--- src/rtl/conv_sequencer_if.sv ---
// Handshake and control bundle between the convolution sequencer and its
// weight/pixel sources and convolver datapath.
interface conv_sequencer_if;
    logic       start;
    logic       weight_valid;
    logic       weight_ready;
    logic       pixel_valid;
    logic       pixel_ready;
    logic [1:0] ctrl_state;
    logic       shift_en;
    logic       out_valid;
    logic       busy;
    logic       done;

    modport slave (
        input  start, weight_valid, pixel_valid,
        output weight_ready, pixel_ready, ctrl_state, shift_en, out_valid, busy, done
    );

    modport master (
        output start, weight_valid, pixel_valid,
        input  weight_ready, pixel_ready, ctrl_state, shift_en, out_valid, busy, done
    );
endinterface

--- src/rtl/conv_sequencer.sv ---
// Sequences one convolution pass: loads KERNEL_SIZE^2 weights, streams one
// IMG_WIDTH x IMG_HEIGHT frame, then pulses done for one cycle.
module conv_sequencer #(
    parameter int KERNEL_SIZE = 3,
    parameter int IMG_WIDTH   = 28,
    parameter int IMG_HEIGHT  = 28,
    parameter int CNT_W       = 8
) (
    input  logic             clk,
    input  logic             reset,
    conv_sequencer_if.slave  bus
);

    typedef enum logic [1:0] {
        S_IDLE   = 2'd0,
        S_LOAD_W = 2'd1,
        S_STREAM = 2'd2,
        S_FINISH = 2'd3
    } state_t;

    localparam logic [1:0] CS_HOLD  = 2'b00;
    localparam logic [1:0] CS_WRITE = 2'b01;
    localparam logic [1:0] CS_SHIFT = 2'b10;

    localparam logic [CNT_W-1:0] LAST_WGT = CNT_W'(KERNEL_SIZE * KERNEL_SIZE - 1);
    localparam logic [CNT_W-1:0] LAST_COL = CNT_W'(IMG_WIDTH - 1);
    localparam logic [CNT_W-1:0] LAST_ROW = CNT_W'(IMG_HEIGHT - 1);
    localparam logic [CNT_W-1:0] WIN_MIN  = CNT_W'(KERNEL_SIZE - 1);

    state_t           r_state;
    logic [CNT_W-1:0] r_wcnt;
    logic [CNT_W-1:0] r_col;
    logic [CNT_W-1:0] r_row;
    logic [1:0]       r_ctrl_state;
    logic             r_shift_en;
    logic             r_out_valid;

    logic w_w_acc;
    logic w_p_acc;

    assign w_w_acc = bus.weight_valid & (r_state == S_LOAD_W);
    assign w_p_acc = bus.pixel_valid  & (r_state == S_STREAM);

    assign bus.weight_ready = (r_state == S_LOAD_W);
    assign bus.pixel_ready  = (r_state == S_STREAM);
    assign bus.busy         = (r_state == S_LOAD_W) || (r_state == S_STREAM);
    assign bus.done         = (r_state == S_FINISH);
    assign bus.ctrl_state   = r_ctrl_state;
    assign bus.shift_en     = r_shift_en;
    assign bus.out_valid    = r_out_valid;

    // Per-beat outputs default to idle each cycle and are set only on an accept.
    always_ff @(posedge clk) begin
        if (reset) begin
            r_state      <= S_IDLE;
            r_wcnt       <= '0;
            r_col        <= '0;
            r_row        <= '0;
            r_ctrl_state <= CS_HOLD;
            r_shift_en   <= 1'b0;
            r_out_valid  <= 1'b0;
        end else begin
            r_ctrl_state <= CS_HOLD;
            r_shift_en   <= 1'b0;
            r_out_valid  <= 1'b0;
            case (r_state)
                S_IDLE: begin
                    if (bus.start) begin
                        r_state <= S_LOAD_W;
                        r_wcnt  <= '0;
                        r_col   <= '0;
                        r_row   <= '0;
                    end
                end
                S_LOAD_W: begin
                    if (w_w_acc) begin
                        r_ctrl_state <= CS_WRITE;
                        r_wcnt       <= r_wcnt + 1'b1;
                        if (r_wcnt == LAST_WGT) begin
                            r_state <= S_STREAM;
                        end
                    end
                end
                S_STREAM: begin
                    if (w_p_acc) begin
                        r_shift_en  <= 1'b1;
                        r_out_valid <= (r_row >= WIN_MIN) && (r_col >= WIN_MIN);
                        if (r_col == LAST_COL) begin
                            r_ctrl_state <= CS_SHIFT;
                            r_col        <= '0;
                            if (r_row == LAST_ROW) begin
                                r_state <= S_FINISH;
                            end else begin
                                r_row <= r_row + 1'b1;
                            end
                        end else begin
                            r_col <= r_col + 1'b1;
                        end
                    end
                end
                S_FINISH: begin
                    r_state <= S_IDLE;
                end
                default: begin
                    r_state <= S_IDLE;
                end
            endcase
        end
    end

endmodule

--- src/flat_wrapper.sv ---
// flat-port wrapper written by rule: the top's interface ports become plain ports
module conv_sequencer_flat 
#(
    parameter int KERNEL_SIZE = 3,
    parameter int IMG_WIDTH   = 28,
    parameter int IMG_HEIGHT  = 28,
    parameter int CNT_W       = 8
)
  (clk, reset, bus_start, bus_weight_valid, bus_pixel_valid, bus_weight_ready, bus_pixel_ready, bus_ctrl_state, bus_shift_en, bus_out_valid, bus_busy, bus_done);
  conv_sequencer_if bus_i ();
  input  logic clk;
  input  logic reset;
  input wire logic [$bits(bus_i.start)-1:0] bus_start;
  input wire logic [$bits(bus_i.weight_valid)-1:0] bus_weight_valid;
  input wire logic [$bits(bus_i.pixel_valid)-1:0] bus_pixel_valid;
  output wire logic [$bits(bus_i.weight_ready)-1:0] bus_weight_ready;
  output wire logic [$bits(bus_i.pixel_ready)-1:0] bus_pixel_ready;
  output wire logic [$bits(bus_i.ctrl_state)-1:0] bus_ctrl_state;
  output wire logic [$bits(bus_i.shift_en)-1:0] bus_shift_en;
  output wire logic [$bits(bus_i.out_valid)-1:0] bus_out_valid;
  output wire logic [$bits(bus_i.busy)-1:0] bus_busy;
  output wire logic [$bits(bus_i.done)-1:0] bus_done;
  assign bus_i.start = bus_start;
  assign bus_i.weight_valid = bus_weight_valid;
  assign bus_i.pixel_valid = bus_pixel_valid;
  assign bus_weight_ready = bus_i.weight_ready;
  assign bus_pixel_ready = bus_i.pixel_ready;
  assign bus_ctrl_state = bus_i.ctrl_state;
  assign bus_shift_en = bus_i.shift_en;
  assign bus_out_valid = bus_i.out_valid;
  assign bus_busy = bus_i.busy;
  assign bus_done = bus_i.done;
  conv_sequencer #(.KERNEL_SIZE(KERNEL_SIZE), .IMG_WIDTH(IMG_WIDTH), .IMG_HEIGHT(IMG_HEIGHT), .CNT_W(CNT_W)) u_core (.clk(clk), .reset(reset), .bus(bus_i));
endmodule
--- config.mk ---
export PLATFORM = asap7
export DESIGN_NAME = conv_sequencer_flat
export DESIGN_NICKNAME = d
export VERILOG_FILES = /design/src/rtl/conv_sequencer_if.sv /design/src/rtl/conv_sequencer.sv /design/src/flat_wrapper.sv
export SDC_FILE = /design/constraint.sdc
export NUM_CORES = 1
export LEC_CHECK = 0
export BUFFER_PORTS_ARGS = -buffer_cell BUFx4_ASAP7_75t_R
export CORE_MARGIN = 0.75
export CORE_UTILIZATION = 60
export CORNER = TC
export CTS_BUF_LIST = BUFx8_ASAP7_75t_R
export DETAILED_ROUTE_END_ITERATION = 10
export PLACE_DENSITY = 0.81
export SKIP_LAST_GASP = 1
export SYNTH_ARGS = -nofsm -noshare
export SYNTH_HDL_FRONTEND = slang
export SYNTH_SLANG_ARGS = --single-unit
--- constraint.sdc ---
# times in ps, capacitances in fF
create_clock -name clk -period 390 [get_ports clk]
set_input_delay 58.5 -clock clk [delete_from_list [all_inputs] [get_ports clk]]
set_output_delay 58.5 -clock clk [all_outputs]
set_load 0.5 [all_outputs]
==> results.py <==
metrics = {
    "logic_synthesis": {
        "synthFlopType": "DFFHQNx1",
        "synth_fp_nets": 183,
        "synth_xor_area_share_pct": 4.77,
        "yosys.area_share.simple_pct": 34.7,
        "synth_top_cell_area_share_pct": 37.2,
        "synth_adder_area_share_pct": 0,
        "synth_area_per_cell_um2": 0.132,
        "synth_largest_area_cell": "DFFHQNx1",
        "synth-seq-cells": 30,
        "yosys_warnings": 1,
        "netlist-cell-type-count": 34,
        "syn_inst": 178,
        "synth_compound_area_share_pct": 17.3,
        "synth_comb_area_leader": "simple AND/OR/NAND/NOR gates",
        "seq_area_frac_synth_pct": 37.2,
        "yosys-top-cells-area": "DFFHQNx1, AND2x2, AND3x1",
        "async_flop_share_pct": 0,
        "syn_area_um2": 23.5,
    },
    "worst_setup_path": {
        "path_cells": "INVx3, NAND2x1, INVx2, OR2x2, BUFx4",
        "end_kind": "output port",
        "timing.rr.start": "u_core.r_state[0]$_SDFFE_PP0P_",
        "path_class": "reg -> out",
        "crit_required_ps": 332,
        "path_max_fanout": 10,
        "crit_arrival_ps": 271,
        "r2r_cells": 5,
        "slowest_stage": "DFFHQNx1",
        "reg2reg_to": "u_core.r_wcnt[4]$_SDFFE_PP0P_",
        "reg2reg_slack_ps": 94,
        "max_stage_delay_ps": 80,
        "start_kind": "register",
    },
    "placed_design": {
        "port_buffers": 12,
        "gp_congestion": 0.503,
        "dp.cells": 229,
        "dp_hpwl_um": 288,
    },
    "global_routing": {
        "grt_pass1_wl_um": 683,
        "grt_usage_pct": 9.10,
        "grt_pass1_vias": 1570,
        "grt_max_degree": 13,
        "gr-total-overflow": 0,
    },
    "pwr": {
        "p_leak_nw": 24.4,
        "p_per_area_nw_per_um2": 6810,
        "ir_drop_mv": 2.22,
    },
    "timing": {
        "min_period_over_period_pct": 84.4,
        "tightestPinTransition_ps": 95.7,
        "finalCriticalPeriod_ps": 329,
        "hold_viol_final": 0,
        "final_max_slew_viol_count": 0,
        "setup_viol": 0,
        "max_freq_mhz": 3040,
        "finClkSkew_ps": 1.63,
        "rsz0062_at_grt": "no",
        "maxSlewHeadroom_pct": 70.1,
        "fin_tns_setup_ps": 0,
    },
    "clock_network": {
        "cts.sinks": 30,
        "ctsHtreeMaxLevel": 2,
        "post_cts_resize_count": 0,
        "cts_hold_buf": 0,
        "root_buffer": "BUFx8",
        "clk_latency_ps": 46,
        "cts_tree": "built",
        "cts_buffer_depth": 2,
        "cts_setup_buffers": 0,
        "path_clk_slew_ps": 13,
        "cts-buffers-inserted": 5,
    },
    "final_layout": {
        "num-nets-final": 197,
        "multiInputGateArea_um2": 13.3,
        "diodes": 0,
        "n_fill_cell": 180,
        "areaGrowthSynthToFinish_pct": 12.8,
        "regArea_um2": 8.75,
        "final_cells": 236,
        "drive_gt1_share_pct": 32.3,
    },
    "detailed_routing": {
        "ant_nets": 0,
        "num_vias": 1632,
        "wl_per_cell_um": 1.64,
        "vias_per_cell": 6.92,
        "drt-pass1-iter-count": 2,
        "drtIter0Drc": 9,
        "drt-total-wl_um": 386,
        "drc": 0,
    },
    "job": {
        "drv_cap": 0,
    },
    "die": {
        "ioPinCount": 13,
        "initial_core_util_pct": 63.8,
        "die_w_um": 7.76,
        "core_area_um2": 36.9,
        "rows": 22,
        "dieHeight_um": 7.76,
        "die_area_um2": 60.2,
    },
    "worst_hold_path": {
        "hp-start": "reset",
        "min_path_type": "in -> reg",
        "hold_depth": 2,
        "min_to": "u_core.r_row[2]$_SDFFE_PP0P_",
    },
    "status": {
        "outcome": "completed",
    },
}
worst max path at each step:
stage | startpoint | endpoint | slack, ps | cells after the start
4_1_cts | u_core.r_state[1]$_SDFFE_PP0P_ | bus_busy | 62 | 5
6_report | u_core.r_state[1]$_SDFFE_PP0P_ | bus_busy | 61 | 5
3_5_place_dp | u_core.r_state[0]$_SDFFE_PP0P_ | u_core.r_wcnt[4]$_SDFFE_PP0P_ | 93 | 5
2_1_floorplan | u_core.r_row[0]$_SDFFE_PP0P_ | u_core.r_row[7]$_SDFFE_PP0P_ | 126 | 5
3_3_place_gp | u_core.r_state[0]$_SDFFE_PP0P_ | u_core.r_wcnt[4]$_SDFFE_PP0P_ | 101 | 5
5_1_grt | u_core.r_state[1]$_SDFFE_PP0P_ | bus_busy | 52 | 5
worst max-delay path, delay by kind of cell, from the launching register on:
family / cells / cell delay, ps
buffers and inverters: 3 / 83
DFF: 1 / 80
and+or+nand+nor: 2 / 60
routing by layer:
metal	GRT usage [%]	routed length, um
M4	3.39	39
M7	0	0
M2	20.7	152
M5	2.91	9
M3	17.4	185
M6	0	0
logic make-up (layout without fill, tap and decap cells):
kind of cell	Yosys count	after routing
simple gates	82	82
compound gates	33	33
flops	30	30
xor+xnor	7	7
buf+inv	26	40
synth_stat cells, types with 2 or more instances:
library cell,count
AND5x1,2
AND2x2,16
AOI21x1,6
AOI211x1,3
INVx2,2
OAI21x1,7
OR5x1,5
AND4x1,4
OR3x1,5
OA21x2,4
OR4x1,10
BUFx2,3
NOR2x1,13
AND4x2,2
AO21x1,5
OA211x2,4
OR2x2,4
AND3x1,13
XOR2x2,6
DFFHQNx1,30
NAND2x1,4
INVx1,18
cell type report:
type                       instances  area share (%)
clock buffer                       5            3.30
tap                               44            4.84
timing repair buffer              12            4.62
inverter                          21            3.68
sequential                        30            33.0
multi-input combinational        122            50.3
clock inverter                     2           0.330
sequential cells by signal, indices dropped and copies added (netlist names):
name	flops
u_core.r_row	8
u_core.r_state	2
u_core.r_col	8
u_core.r_wcnt	8
u_core.bus.shift_en	1
u_core.bus.ctrl_state	2
u_core.bus.out_valid	1
report_power, final:
part / internal (W) / switching (W)
combinational: 0.00000546 / 0.00000717
clock: 0.0000444 / 0.0000297
sequential: 0.0000926 / 0.00000134
total: 0.000142 / 0.0000382
metrics by stage:
stage               util [%]  setup slack [ps]  hold WS, ps  cell area, um^2  total power [W]
detailed placement      69.3              92.8         62.3             25.6         0.000109
global route            71.9              51.8         38.9             26.5         0.000186
finish                  71.9              60.7         39.0             26.5         0.000181
CTS                     71.9              61.9         38.9             26.5         0.000181
floorplan                  -               126         57.7             23.5         0.000106
global placement        69.3               101         62.3             25.6         0.000109
cells in the final DEF, fill, tap and decap left out, drive strengths merged, types with 3 or more instances in the layout:
master,instances
OR3,5
OR4,11
OR2,4
AO21,5
AND2,16
INV,23
OA21,4
AOI21,6
XOR2,6
BUF,17
AND3,13
OAI21,7
NOR2,13
AOI211,3
OA211,4
OR5,5
DFFHQN,30
NAND2,4
AND5,3
AND4,6
(Power assumes the default switching activity.)
